[src/rtl/mips_pkg.sv]
// Shared fetch-path types and constants: word width, reset PC, FSM encoding, buffer entry.
package mips_pkg;

  localparam int unsigned XLEN = 32;
  localparam logic [XLEN-1:0] RESET_PC_DEFAULT = 32'h0000_0000;

  typedef enum logic {
    FETCH_RUN  = 1'b0,
    FETCH_KILL = 1'b1
  } fetch_state_e;

  typedef struct packed {
    logic [XLEN-1:0] pc;
    logic [XLEN-1:0] inst;
  } fetch_entry_t;

  function automatic logic [XLEN-1:0] word_align(input logic [XLEN-1:0] addr);
    return {addr[XLEN-1:2], 2'b00};
  endfunction

endpackage

[src/rtl/instr_fetch_unit_if.sv]
// Instruction-memory, instruction-delivery and redirect signals of the fetch unit.
interface instr_fetch_unit_if;
  import mips_pkg::*;

  logic            imem_req;
  logic [XLEN-1:0] imem_addr;
  logic            imem_gnt;
  logic            imem_rvalid;
  logic [XLEN-1:0] imem_rdata;
  logic            inst_valid;
  logic [XLEN-1:0] inst_out;
  logic [XLEN-1:0] inst_pc;
  logic            inst_ready;
  logic            redirect;
  logic [XLEN-1:0] redirect_pc;

  modport master (
    output imem_req, imem_addr, inst_valid, inst_out, inst_pc,
    input  imem_gnt, imem_rvalid, imem_rdata, inst_ready, redirect, redirect_pc
  );

  modport slave (
    input  imem_req, imem_addr, inst_valid, inst_out, inst_pc,
    output imem_gnt, imem_rvalid, imem_rdata, inst_ready, redirect, redirect_pc
  );

endinterface

[src/rtl/fetch_fifo.sv]
// Prefetch buffer: power-of-two FIFO of {pc, inst} entries with synchronous flush.
module fetch_fifo
  import mips_pkg::*;
#(
  parameter int unsigned DEPTH = 4,
  localparam int unsigned CW   = $clog2(DEPTH) + 1
) (
  input  logic         clk,
  input  logic         rst_n,
  input  logic         push,
  input  fetch_entry_t wdata,
  input  logic         pop,
  input  logic         flush,
  output fetch_entry_t rdata,
  output logic [CW-1:0] count,
  output logic         full,
  output logic         empty
);

  localparam int unsigned AW = $clog2(DEPTH);

  fetch_entry_t   mem [DEPTH];
  logic [AW-1:0]  rd_ptr;
  logic [AW-1:0]  wr_ptr;
  logic           do_push;
  logic           do_pop;

  assign empty   = (count == '0);
  assign full    = (count == CW'(DEPTH));
  assign do_pop  = pop && !empty;
  // A full buffer still accepts a write when the head leaves in the same cycle.
  assign do_push = push && (!full || do_pop);
  assign rdata   = mem[rd_ptr];

  always_ff @(posedge clk or negedge rst_n) begin
    if (!rst_n) begin
      rd_ptr <= '0;
      wr_ptr <= '0;
      count  <= '0;
    end else if (flush) begin
      rd_ptr <= '0;
      wr_ptr <= '0;
      count  <= '0;
    end else begin
      if (do_push) wr_ptr <= wr_ptr + AW'(1);
      if (do_pop)  rd_ptr <= rd_ptr + AW'(1);
      unique case ({do_push, do_pop})
        2'b10:   count <= count + CW'(1);
        2'b01:   count <= count - CW'(1);
        default: count <= count;
      endcase
    end
  end

  always_ff @(posedge clk) begin
    if (do_push && !flush) mem[wr_ptr] <= wdata;
  end

endmodule

[src/rtl/instr_fetch_unit.sv]
// Instruction fetch unit: single-outstanding prefetcher feeding a FIFO, with redirect/kill handling.
module instr_fetch_unit
  import mips_pkg::*;
#(
  parameter logic [31:0] RESET_PC = RESET_PC_DEFAULT,
  parameter int unsigned DEPTH    = 4
) (
  input logic               clk,
  input logic               rst_n,
  instr_fetch_unit_if.master bus
);

  localparam int unsigned CW = $clog2(DEPTH) + 1;

  fetch_state_e    state, state_d;
  logic [XLEN-1:0] fpc, fpc_d;
  logic [XLEN-1:0] pend_pc, pend_pc_d;
  logic            outstanding, outstanding_d;
  logic            req_c;
  logic            accept_c;
  logic            resp_c;
  logic            push_c;
  logic            pop_c;
  logic            room_c;
  logic [CW-1:0]   fifo_count;
  logic            fifo_full;
  logic            fifo_empty;
  fetch_entry_t    head;
  fetch_entry_t    wentry;

  // Occupancy counts in-flight requests so a returning word always has a slot.
  assign room_c   = !fifo_full && ((fifo_count + CW'(outstanding)) < CW'(DEPTH));
  assign pop_c    = !fifo_empty && bus.inst_ready;
  assign wentry   = '{pc: pend_pc, inst: bus.imem_rdata};

  always_comb begin
    state_d       = state;
    fpc_d         = fpc;
    pend_pc_d     = pend_pc;
    outstanding_d = outstanding;
    req_c         = 1'b0;
    accept_c      = 1'b0;
    resp_c        = 1'b0;
    push_c        = 1'b0;

    // A new request may go out in the same cycle the previous one returns.
    req_c    = rst_n && !bus.redirect && room_c && (!outstanding || bus.imem_rvalid);
    accept_c = req_c && bus.imem_gnt;
    // rvalid without a tracked request (e.g. just after reset) is ignored.
    resp_c   = bus.imem_rvalid && outstanding;
    push_c   = resp_c && (state == FETCH_RUN) && !bus.redirect;

    if (accept_c) begin
      outstanding_d = 1'b1;
      pend_pc_d     = fpc;
    end else if (resp_c) begin
      outstanding_d = 1'b0;
    end

    unique case (state)
      FETCH_RUN:  if (bus.redirect && outstanding && !bus.imem_rvalid) state_d = FETCH_KILL;
      FETCH_KILL: if (bus.imem_rvalid) state_d = FETCH_RUN;
      default:    state_d = FETCH_RUN;
    endcase

    if (bus.redirect) fpc_d = word_align(bus.redirect_pc);
    else if (accept_c) fpc_d = fpc + 32'd4;
  end

  always_ff @(posedge clk or negedge rst_n) begin
    if (!rst_n) begin
      state       <= FETCH_RUN;
      fpc         <= word_align(RESET_PC);
      pend_pc     <= '0;
      outstanding <= 1'b0;
    end else begin
      state       <= state_d;
      fpc         <= fpc_d;
      pend_pc     <= pend_pc_d;
      outstanding <= outstanding_d;
    end
  end

  fetch_fifo #(.DEPTH(DEPTH)) u_fifo (
    .clk   (clk),
    .rst_n (rst_n),
    .push  (push_c),
    .wdata (wentry),
    .pop   (pop_c),
    .flush (bus.redirect),
    .rdata (head),
    .count (fifo_count),
    .full  (fifo_full),
    .empty (fifo_empty)
  );

  assign bus.imem_req   = req_c;
  assign bus.imem_addr  = word_align(fpc);
  assign bus.inst_valid = !fifo_empty;
  assign bus.inst_out   = head.inst;
  assign bus.inst_pc    = head.pc;

endmodule
[src/flat_wrapper.sv]
// flat-port wrapper written by rule: the top's interface ports become plain ports
module instr_fetch_unit_flat import mips_pkg::*;
#(
  parameter logic [31:0] RESET_PC = RESET_PC_DEFAULT,
  parameter int unsigned DEPTH    = 4
)
  (clk, rst_n, bus_imem_req, bus_imem_addr, bus_inst_valid, bus_inst_out, bus_inst_pc, bus_imem_gnt, bus_imem_rvalid, bus_imem_rdata, bus_inst_ready, bus_redirect, bus_redirect_pc);
  instr_fetch_unit_if bus_i ();
  input logic clk;
  input logic rst_n;
  output wire logic [$bits(bus_i.imem_req)-1:0] bus_imem_req;
  output wire logic [$bits(bus_i.imem_addr)-1:0] bus_imem_addr;
  output wire logic [$bits(bus_i.inst_valid)-1:0] bus_inst_valid;
  output wire logic [$bits(bus_i.inst_out)-1:0] bus_inst_out;
  output wire logic [$bits(bus_i.inst_pc)-1:0] bus_inst_pc;
  input wire logic [$bits(bus_i.imem_gnt)-1:0] bus_imem_gnt;
  input wire logic [$bits(bus_i.imem_rvalid)-1:0] bus_imem_rvalid;
  input wire logic [$bits(bus_i.imem_rdata)-1:0] bus_imem_rdata;
  input wire logic [$bits(bus_i.inst_ready)-1:0] bus_inst_ready;
  input wire logic [$bits(bus_i.redirect)-1:0] bus_redirect;
  input wire logic [$bits(bus_i.redirect_pc)-1:0] bus_redirect_pc;
  assign bus_imem_req = bus_i.imem_req;
  assign bus_imem_addr = bus_i.imem_addr;
  assign bus_inst_valid = bus_i.inst_valid;
  assign bus_inst_out = bus_i.inst_out;
  assign bus_inst_pc = bus_i.inst_pc;
  assign bus_i.imem_gnt = bus_imem_gnt;
  assign bus_i.imem_rvalid = bus_imem_rvalid;
  assign bus_i.imem_rdata = bus_imem_rdata;
  assign bus_i.inst_ready = bus_inst_ready;
  assign bus_i.redirect = bus_redirect;
  assign bus_i.redirect_pc = bus_redirect_pc;
  instr_fetch_unit #(.RESET_PC(RESET_PC), .DEPTH(DEPTH)) u_core (.clk(clk), .rst_n(rst_n), .bus(bus_i));
endmodule
[config.mk]
export PLATFORM = asap7
export DESIGN_NAME = instr_fetch_unit_flat
export DESIGN_NICKNAME = d
export VERILOG_FILES = /design/src/rtl/mips_pkg.sv /design/src/rtl/instr_fetch_unit_if.sv /design/src/rtl/fetch_fifo.sv /design/src/rtl/instr_fetch_unit.sv /design/src/flat_wrapper.sv
export SDC_FILE = /design/constraint.sdc
export NUM_CORES = 1
export LEC_CHECK = 0
export ABC_AREA = 1
export ABC_CLOCK_PERIOD_IN_PS = 540
export BUFFER_PORTS_ARGS = -buffer_cell BUFx2_ASAP7_75t_R
export CAP_MARGIN = 20
export CORE_MARGIN = 1.2
export CORE_UTILIZATION = 60
export CORNER = WC
export CTS_CLUSTER_DIAMETER = 50
export DETAILED_ROUTE_END_ITERATION = 7
export GPL_ROUTABILITY_DRIVEN = 0
export HOLD_SLACK_MARGIN = 5.0
export PLACE_DENSITY = 0.92
export SYNTH_ARGS = -nofsm -noshare
export SYNTH_HDL_FRONTEND = slang
export SYNTH_SLANG_ARGS = --single-unit
[constraint.sdc]
# times in ps, capacitances in fF
create_clock -name clk -period 540 [get_ports clk]
set_clock_uncertainty 10 [all_clocks]
set_input_delay 81 -clock clk [delete_from_list [all_inputs] [get_ports clk]]
set_output_delay 81 -clock clk [all_outputs]
set_load 0.5 [all_outputs]
==> results of run 1 <==
layout make-up:
| class | count | area share (%) |
|---|---|---|
| timing repair buffer | 371 | 12.1 |
| inverter | 85 | 1.55 |
| tie | 73 | 1.24 |
| tap | 142 | 1.61 |
| clock inverter | 4 | 0.102 |
| multi-input combinational | 1146 | 41.1 |
| sequential | 317 | 38.3 |
| clock buffer | 68 | 3.83 |
| timing repair inverter | 3 | 0.113 |
worst register-to-register path, stage by stage, from the launching register on:
cell	delay (ps)
DFFASRHQNx1	124
NAND2x2	38
NOR2x1	22
AOI21x1	57
AND3x1	78
BUFx6f	48
BUFx6f	57
NOR2x1	38
AO21x1	36
cell usage after synthesis (all sizes together):
| cell type | number |
|---|---|
| XOR2 | 18 |
| AND2 | 31 |
| BUF | 117 |
| AND4 | 1 |
| NOR2 | 329 |
| INV | 85 |
| AO22 | 1 |
| AND3 | 9 |
| DFFASRHQN | 69 |
| OA21 | 3 |
| TIELO | 1 |
| OR2 | 3 |
| AOI21 | 31 |
| OAI22 | 1 |
| AO21 | 538 |
| TIEHI | 1 |
| DFFHQN | 248 |
| NAND2 | 122 |
| OR3 | 1 |
| NAND3 | 9 |
| NOR3 | 7 |
| OAI21 | 42 |
routing by layer:
layer | routed length (µm) | GRT usage (%)
M3 | 2380 | 24.4
M7 | 0 | 0
M2 | 1600 | 25.7
M5 | 128 | 2.39
M4 | 602 | 3.71
M6 | 0 | 0
metrics by stage:
step	utilization, %	cells
2_1_floorplan	-	1738
3_3_place_gp	63.0	1978
3_5_place_dp	63.0	1978
4_1_cts	68.9	2185
5_1_grt	69.6	2209
6_report	69.6	2209
final timing paths:
check | startpoint | to | slack (ps) | depth (start not counted)
max | u_core.u_fifo.rd_ptr[0] | bus_inst_out[10] | -21 | 7
min in group asynchronous | rst_n | u_core.outstanding | 27 | 4
min reg2reg | u_core.u_fifo.mem[2][62] | u_core.u_fifo.mem[2][62] | 95 | 2
max reg2reg | u_core.u_fifo.count[1] | u_core.u_fifo.mem[3][30] | 22 | 8
max in group asynchronous | rst_n | u_core.fpc[6] | 425 | 4
min | bus_imem_rdata[8] | u_core.u_fifo.mem[3][8] | 16 | 4
where the power goes:
part           switching (mW)  internal [mW]  total, mW
clock network           0.193          0.262      0.456
registers              0.0894          0.754      0.845
logic                   0.354          0.434      0.789
total                   0.637           1.45       2.09
timing repair:
item / CTS / global route
setup buffers: 3 / 9
setup endpoints to repair: 62 / 64
pin swaps: 13 / 20
hold buffers: 129 / 11
cloned: 3 / 4
gates resized for setup: 49 / 31
hold endpoints to repair: 230 / 16
state kept, by name (all words and copies together), names as in the netlist:
register / count
u_core.fpc: 30
u_core.outstanding: 1
u_core.pend_pc: 30
u_core.state: 1
u_core.u_fifo.count: 3
u_core.u_fifo.mem: 248
u_core.u_fifo.rd_ptr: 2
u_core.u_fifo.wr_ptr: 2
logic make-up (layout without fill, tap and decap cells):
kind of cell,count (synthesis),after routing,synth area share [%]
buffers and inverters,202,531,8.77
AOI/OAI and AO/OA,616,616,25.3
other,2,73,0.0391
and+or+nand+nor,512,512,20.6
DFF,317,317,44.0
xor gates and xnor gates,18,18,1.29
==> metrics.md, run 1 <==
| Metric | Value |
|---|---|
| Status | complete, but fails checks |
| Failing checks | setup timing |
| Critical path arrival | 470 ps |
| DR pass1 iterations | 4 |
| Die Height | 21.7 µm |
| CP Buf/Inv Count | 4 |
| Area of placed instances | 233 µm² |
| IO Pins | 168 |
| Worst-margin pin slew | 218 ps |
| Hold WC Path Type | input pin to flop |
| Peak supply drop | 2620 µV |
| Sequential fraction of the synthesis area | 44.0% |
| Total CTS buffers | 40 |
| Commonest non-fill, non-tap cell in the layout | AO21x1 |
| Core Area | 370 µm² |
| Area contributors post-synth | DFFHQNx1 32%, AO21x1 19%, NOR2x1 13%, DFFASRHQNx1 12%, NAND2x1 4.7% |
| Cell area after layout | 257 µm² |
| Post-detail-place hpwl | 2810 µm |
| Top-area cell type share of the netlist area | 32.3% |
| Total of max-cap violations | 0 |
| Largest net degree at the start of global routing | 70 |
| Static leakage | 2970 nW |
| Kind of end point of the critical path | output pin |
| Cell count after synthesis | 1667 |
| Initial Utilization | 60.6% |
| Vias | 15885 |
| Routed Antenna Nets | 0 |
| Setup CP Type | flop to output pin |
| Total power | 2.09 mW |
| Period utilization | 104% |
| Multi-input logic area | 106 µm² |
| Overflow after GRT | 0 |
| Crit-path cells | BUFx6f, INVx11, BUFx6f, AO21x1, AO21x1, NAND2x1, BUFx2 |
| Final setup fails | 62 |
| Slew Limit Fails | 0 |
| RSZ-0062 raised after global routing | yes |
| Final Routed Wirelength | 4710 µm |
| Share of layout cells above drive strength 1 | 26.5% |
| Sequential cell area | 98.5 µm² |
| First-pass GRT wire length | 7350 µm |
| Fillers | 1542 |
| Mean routed wirelength per cell | 2.13 µm |
| Number of global-route vias before repair | 14793 |
| Fin. Hold Viols | 0 |
| CP top delay family | buffers and inverters |
| Yosys top cell by area | DFFHQNx1 |
| Clk slew on worst S/H paths | 23 ps |
| TNS Setup | -714 ps |
| Drt drc | 0 |
| Nets | 2107 |
| Row Count | 71 |
| CP required | 449 ps |
| Pre-CTS WS | 34.8 ps |
| Syn avg cell area | 0.134 µm² |
| Final min period | 561 ps |
| Critical-path cell with the highest stage delay | DFFASRHQNx1 |
| Most frequent cells in the layout | 499 x AO21x1, 328 x NOR2x1, 298 x BUFx2 |
| DRT iter0 DRCs | 316 |
| Cell chosen for the clock root | BUFx4 |
| Highest clock rate | 1.78 GHz |
| Clk Latency, worst-skew pair | 146 ps |
| CTS sink count | 317 |
| Crit-path max FO | 12 |
| CP max stage delay | 86 ps |
| Power per cell area | 8120 nW/µm² |
| Longest Clk Path Bufs | 3 |
| Die footprint | 472 µm² |
| Mapped Area | 224 µm² |
| Vias per std cell | 7.19 |
| Slew HR | 32.0% |
| Synthesized flop and latch total | 317 |
| Synth-to-layout area growth | 14.8% |
| Htree depth | 2 |
| Worst hold slack | 16.4 ps |
| CTS tree | done |
| Syn. warnings | 1 |
| Startpoint types | flop |
| I/O Buffers | 161 |
| Total Routing Usage GR | 11.6% |
| Ant diodes | 0 |
| Library cells used by synthesis | 30 |
| Die Wd | 21.7 µm |
| Final Worst Setup Slack | -21.4 ps |
(Power assumes the default switching activity.)
==> inputs of run 2 (changes only) <==
--- a/config.mk
+++ b/config.mk
@@ -17,6 +17,7 @@
 export GPL_ROUTABILITY_DRIVEN = 0
 export HOLD_SLACK_MARGIN = 5.0
 export PLACE_DENSITY = 0.92
+export SETUP_SLACK_MARGIN = 5.0
 export SYNTH_ARGS = -nofsm -noshare
 export SYNTH_HDL_FRONTEND = slang
 export SYNTH_SLANG_ARGS = --single-unit
==> run 2 against run 1 <==
  * The run still ends with setup timing unresolved
  * Clock power is essentially flat
  * Register-to-register slack worse by 5 ps
  * Maximum frequency rose by 0.59%
  * First-iteration DRC count fell by 2.2%
==> metrics.md, run 2 (synthesized netlist as in run 1, its figures left out) <==
| Metric | Value |
|---|---|
| Final setup fails | 62 |
| Area of placed instances | 233 µm² |
| CTS tree | done |
| Nets | 2104 |
| DRT iter0 DRCs | 309 |
| Final Routed Wirelength | 4690 µm |
| Worst-margin pin slew | 211 ps |
| Cell area after layout | 257 µm² |
| Slew HR | 34.2% |
| Status | complete, but fails checks |
| Setup CP Type | flop to output pin |
| Share of layout cells above drive strength 1 | 26.4% |
| Period utilization | 103% |
| Final Worst Setup Slack | -18.1 ps |
| Total of max-cap violations | 0 |
| Power per cell area | 8140 nW/µm² |
| Synth-to-layout area growth | 14.9% |
| Longest Clk Path Bufs | 3 |
| Peak supply drop | 2750 µV |
| Die footprint | 472 µm² |
| IO Pins | 168 |
| Hold WC Path Type | input pin to flop |
| Multi-input logic area | 106 µm² |
| Htree depth | 2 |
| Critical path arrival | 467 ps |
| Layout Utilization | 69.6% |
| Drt drc | 0 |
| Row Count | 71 |
| First-pass GRT wire length | 7350 µm |
| Top flop regs | u_core.u_fifo.mem x248, u_core.fpc x30, u_core.pend_pc x30 |
| DR pass1 iterations | 4 |
| Crit-path max FO | 19 |
| Sequential cell area | 98.5 µm² |
| R2r startpoint | u_core.u_fifo.count[0] |
| Initial Utilization | 60.6% |
| I/O Buffers | 161 |
| Total CTS buffers | 40 |
| Number of global-route vias before repair | 14771 |
| Die Wd | 21.7 µm |
| Fillers | 1536 |
| CTS sink count | 317 |
| Vias | 15875 |
| Commonest non-fill, non-tap cell in the layout | AO21x1 |
| Post-detail-place hpwl | 2810 µm |
| Final min period | 558 ps |
| Fin. Hold Viols | 0 |
| Core Area | 370 µm² |
| Clk slew on worst S/H paths | 23 ps |
| Failing checks | setup timing |
| Startpoint types | flop |
| Static leakage | 2980 nW |
| Vias per std cell | 7.20 |
| Largest net degree at the start of global routing | 70 |
| Crit path launch | u_core.u_fifo.rd_ptr[0] |
| Biggest register | u_core.u_fifo.mem |
| Kind of end point of the critical path | output pin |
| Die Height | 21.7 µm |
| Slew Limit Fails | 0 |
| Hold Path Origin | bus_imem_rdata[8] |
| CP required | 449 ps |
| Total Routing Usage GR | 11.6% |
| Overflow after GRT | 0 |
| Largest register FFs | 248 |
| Routed Antenna Nets | 0 |
| Highest clock rate | 1.79 GHz |
| Cell chosen for the clock root | BUFx4 |
| Clk Latency, worst-skew pair | 146 ps |
| Mean routed wirelength per cell | 2.12 µm |
| Total power | 2.10 mW |
| TNS Setup | -642 ps |
| RSZ-0062 raised after global routing | yes |
| Ant diodes | 0 |
| Most frequent cells in the layout | 499 x AO21x1, 328 x NOR2x1, 284 x BUFx2 |
run 2: worst paths after layout:
kind | cells after the start | slack (ps) | end
worst max-delay path | 7 | -18 | bus_inst_pc[19]
worst min-delay path | 4 | 17 | u_core.u_fifo.mem[3][8]
worst max register to register | 8 | 16 | u_core.u_fifo.mem[3][30]
worst min register to register | 2 | 95 | u_core.u_fifo.mem[2][62]
max in group asynchronous | 4 | 427 | u_core.fpc[6]
min in group asynchronous | 4 | 28 | u_core.outstanding
run 2: worst max-delay path: stages, from the launching register on:
cell         delay, ps
DFFASRHQNx1         87
BUFx6f              44
INVx11              23
BUFx12f             37
AO21x1              36
AO21x1              37
NAND2x1             23
BUFx3               30
run 2: per-stage QoR:
stage | worst slack, ps | hold WS (ps) | cells
finish | -18.1 | 17.5 | 2206
floorplan | 74.9 | 42.8 | 1738
global placement | 44.5 | 93.4 | 1978
detailed placement | 34.8 | 93.7 | 1978
global route | -43.7 | 5.20 | 2206
CTS | -24.1 | 5.11 | 2186
run 2: power by group:
part	internal (mW)	switching, mW
Clock	0.262	0.193
Combinational	0.440	0.353
Sequential	0.754	0.0898
run 2: layer usage:
| layer | up-vias | wire [µm] | global-route usage, % |
|---|---|---|---|
| M1 | 6132 | - | - |
| M2 | 8507 | 1610 | 25.7 |
| M3 | 1097 | 2360 | 24.4 |
| M4 | 139 | 587 | 3.68 |
| M5 | 0 | 126 | 2.39 |
| M6 | 0 | 0 | 0 |
| M7 | - | 0 | 0 |
run 2: cell type report:
type	instances	share of cell area (%)
timing repair inverter	1	0.0453
tap	142	1.61
multi-input combinational	1146	41.1
clock buffer	68	3.83
clock inverter	4	0.102
tie	73	1.24
inverter	85	1.55
sequential	317	38.3
timing repair buffer	370	12.2
run 2: what timing repair did:
action / 4_1_cts / 5_1_grt
gates cloned: 3 / 2
setup buffers: 4 / 7
endpoints found under the setup margin: 63 / 64
endpoints found under the hold margin: 230 / 16
gates resized for setup: 50 / 44
hold buffers: 129 / 11
pin swaps: 11 / 7
==> inputs of run 3 (changes only) <==
--- a/config.mk
+++ b/config.mk
@@ -6,7 +6,7 @@
 export NUM_CORES = 1
 export LEC_CHECK = 0
 export ABC_AREA = 1
-export ABC_CLOCK_PERIOD_IN_PS = 540
+export ABC_CLOCK_PERIOD_IN_PS = 535
 export BUFFER_PORTS_ARGS = -buffer_cell BUFx2_ASAP7_75t_R
 export CAP_MARGIN = 20
 export CORE_MARGIN = 1.2
@@ -15,6 +15,7 @@
 export CTS_CLUSTER_DIAMETER = 50
 export DETAILED_ROUTE_END_ITERATION = 7
 export GPL_ROUTABILITY_DRIVEN = 0
+export GPL_TIMING_DRIVEN = 0
 export HOLD_SLACK_MARGIN = 5.0
 export PLACE_DENSITY = 0.92
 export SETUP_SLACK_MARGIN = 5.0
==> constraint.sdc (replaced) <==
# times in ps, capacitances in fF
create_clock -name clk -period 535 [get_ports clk]
set_clock_uncertainty 10 [all_clocks]
set_input_delay 107 -clock clk [delete_from_list [all_inputs] [get_ports clk]]
set_output_delay 107 -clock clk [all_outputs]
set_load 0.5 [all_outputs]
==> run 3 against run 2 <==
  * Critical path type unchanged
  * Largest cell class unchanged
  * The run still ends with setup timing unresolved
  * Clock power up 1%
  * Critical endpoint unchanged
  * Flip-flop and latch count is the same
  * Sequential share of layout area is 0.53 points lower
==> metrics.md, run 3 (synthesized netlist as in run 1, its figures left out) <==
| Metric | Value |
|---|---|
| Synth-to-layout area growth | 16.5% |
| RSZ-0062 raised after global routing | yes |
| Most frequent cells in the layout | 499 x AO21x1, 328 x NOR2x1, 274 x BUFx2 |
| Nets | 2082 |
| Sequential cell area | 98.5 µm² |
| Share of layout cells above drive strength 1 | 25.6% |
| Most frequent CP cell | AO21x1 |
| Final Worst Setup Slack | -61.4 ps |
| Slew HR | 56.7% |
| Cell chosen for the clock root | BUFx4 |
| Fin. Hold Viols | 0 |
| I/O Buffers | 161 |
| Status | complete, but fails checks |
| DRT iter0 DRCs | 275 |
| Startpoint types | flop |
| Core Area | 370 µm² |
| Hold Path Origin | bus_imem_rdata[10] |
| Ant diodes | 0 |
| Reg-to-Reg End | u_core.u_fifo.mem[3][37] |
| Layout Cells excl Fill | 2185 |
| DR pass1 iterations | 4 |
| Hold Path Sink | u_core.u_fifo.mem[3][10] |
| R2r worst-path depth | 8 |
| Critical path arrival | 479 ps |
| Worst hold slack | 18.7 ps |
| Hold WC Path Type | input pin to flop |
| Clk slew on worst S/H paths | 23 ps |
| Longest Clk Path Bufs | 3 |
| Number of global-route vias before repair | 14785 |
| CP required | 418 ps |
| Largest net degree at the start of global routing | 31 |
| Mean routed wirelength per cell | 2.16 µm |
| Multi-input logic area | 106 µm² |
| Final Routed Wirelength | 4720 µm |
| Die Wd | 21.7 µm |
| Final min period | 596 ps |
| Commonest non-fill, non-tap cell in the layout | AO21x1 |
| Setup CP Type | flop to output pin |
| CP max stage delay | 87 ps |
| Total of max-cap violations | 0 |
| Initial Utilization | 60.6% |
| Overflow after GRT | 0 |
| Biggest register | u_core.u_fifo.mem |
| Largest register FFs | 248 |
| R2R setup slack | 16 ps |
| Worst-margin pin slew | 139 ps |
| Crit-path max FO | 10 |
| CTS sink count | 317 |
| Die Height | 21.7 µm |
| Power per cell area | 8000 nW/µm² |
| Total power | 2.09 mW |
| Fillers | 1601 |
| IO Pins | 168 |
| R2r startpoint | u_core.u_fifo.count[0] |
| Row Count | 71 |
| Peak supply drop | 2950 µV |
| Routed Antenna Nets | 0 |
| Static leakage | 3320 nW |
| Clk Latency, worst-skew pair | 142 ps |
| Drt drc | 0 |
| Hold depth | 3 |
| CP Buf/Inv Count | 4 |
| Highest clock rate | 1.68 GHz |
| Slew Limit Fails | 0 |
| Die footprint | 472 µm² |
| Crit-path cells | BUFx6f, INVx5, BUFx3, AO21x1, AO21x1, NAND2x1, BUFx2 |
| Htree depth | 2 |
| Period utilization | 111% |
| CP top delay family | buffers and inverters |
| Vias | 15892 |
| Critical-path cell with the highest stage delay | DFFASRHQNx1 |
| Total CTS buffers | 39 |
| Post-Place Cells | 2043 |
| First-pass GRT wire length | 7450 µm |
| Total Routing Usage GR | 11.8% |
| Failing checks | setup timing |
| Kind of end point of the critical path | output pin |
| Vias per std cell | 7.27 |
| Final setup fails | 63 |
| Top flop regs | u_core.u_fifo.mem x248, u_core.fpc x30, u_core.pend_pc x30 |
| Post-detail-place hpwl | 3350 µm |
| CTS tree | done |
run 3: changes by cell type in the layout (fill, tap and decap cells not counted), moves of 3 or more:
cell / delta
BUFx2: -10
BUFx12f: +24
BUFx4f: +4
BUFx3: -50
BUFx5: -7
BUFx8: -3
BUFx6f: +22
run 3: worst max path at each step:
| stage | from | end | slack [ps] | cells after the start |
|---|---|---|---|---|
| floorplan | u_core.u_fifo.count[0] | u_core.u_fifo.mem[0][10] | 70 | 8 |
| global placement | rst_n | u_core.fpc[3] | -100 | 8 |
| detailed placement | u_core.u_fifo.rd_ptr[0] | bus_inst_pc[22] | -23 | 7 |
| CTS | u_core.u_fifo.rd_ptr[0] | bus_inst_pc[19] | -61 | 7 |
| global route | u_core.u_fifo.rd_ptr[0] | bus_inst_pc[19] | -81 | 7 |
| finish | u_core.u_fifo.rd_ptr[0] | bus_inst_pc[19] | -61 | 7 |
run 3: tightest hold or removal path: cells and delay by family:
| kind | cells | cell delay, ps |
|---|---|---|
| buffers and inverters | 2 | 53 |
| AO/OA/AOI/OAI | 1 | 32 |
run 3: power by group:
| group | switching, mW | leakage, nW | internal [mW] |
|---|---|---|---|
| clock network | 0.194 | 182 | 0.267 |
| logic | 0.354 | 2170 | 0.418 |
| registers | 0.0904 | 965 | 0.761 |
| total | 0.638 | 3320 | 1.45 |
run 3: timing repair:
item                                   4_1_cts  5_1_grt
hold buffers                                56       11
pin swaps                                    0       18
endpoints found under the hold margin      167       11
gates resized for setup                     69        7
setup buffers                                3        0
setup endpoints to repair                   64      154
run 3: cell type report:
class                           count  area share [%]
Multi-Input combinational cell   1146            40.5
Sequential cell                   317            37.7
Buffer                            117            6.85
Timing Repair Buffer              233            6.69
Clock buffer                       67            3.74
Tap cell                          142            1.59
Inverter                           85            1.48
Tie cell                           73            1.22
Clock inverter                      5           0.129
run 3: through the flow:
stage / area, µm² / util [%] / setup slack, ps / TNS, ps
detailed placement: 244 / 65.9 / -23.4 / -870
CTS: 260 / 70.2 / -61.1 / -3230
floorplan: 227 / - / 69.9 / 0
global route: 261 / 70.6 / -81.4 / -4515
finish: 261 / 70.6 / -61.4 / -3149
global placement: 243 / 65.7 / -99.9 / -6188
run 3: routing by layer:
metal / global-route usage, % / part of all wire, % / vias up / wire [µm]
M1: - / - / 6089 / -
M5: 2.05 / 2.3 / 0 / 109
M7: 0 / 0 / - / 0
M6: 0 / 0 / 0 / 0
M4: 2.93 / 13 / 148 / 596
M2: 28.0 / 35 / 8475 / 1670
M3: 24.5 / 50 / 1180 / 2340
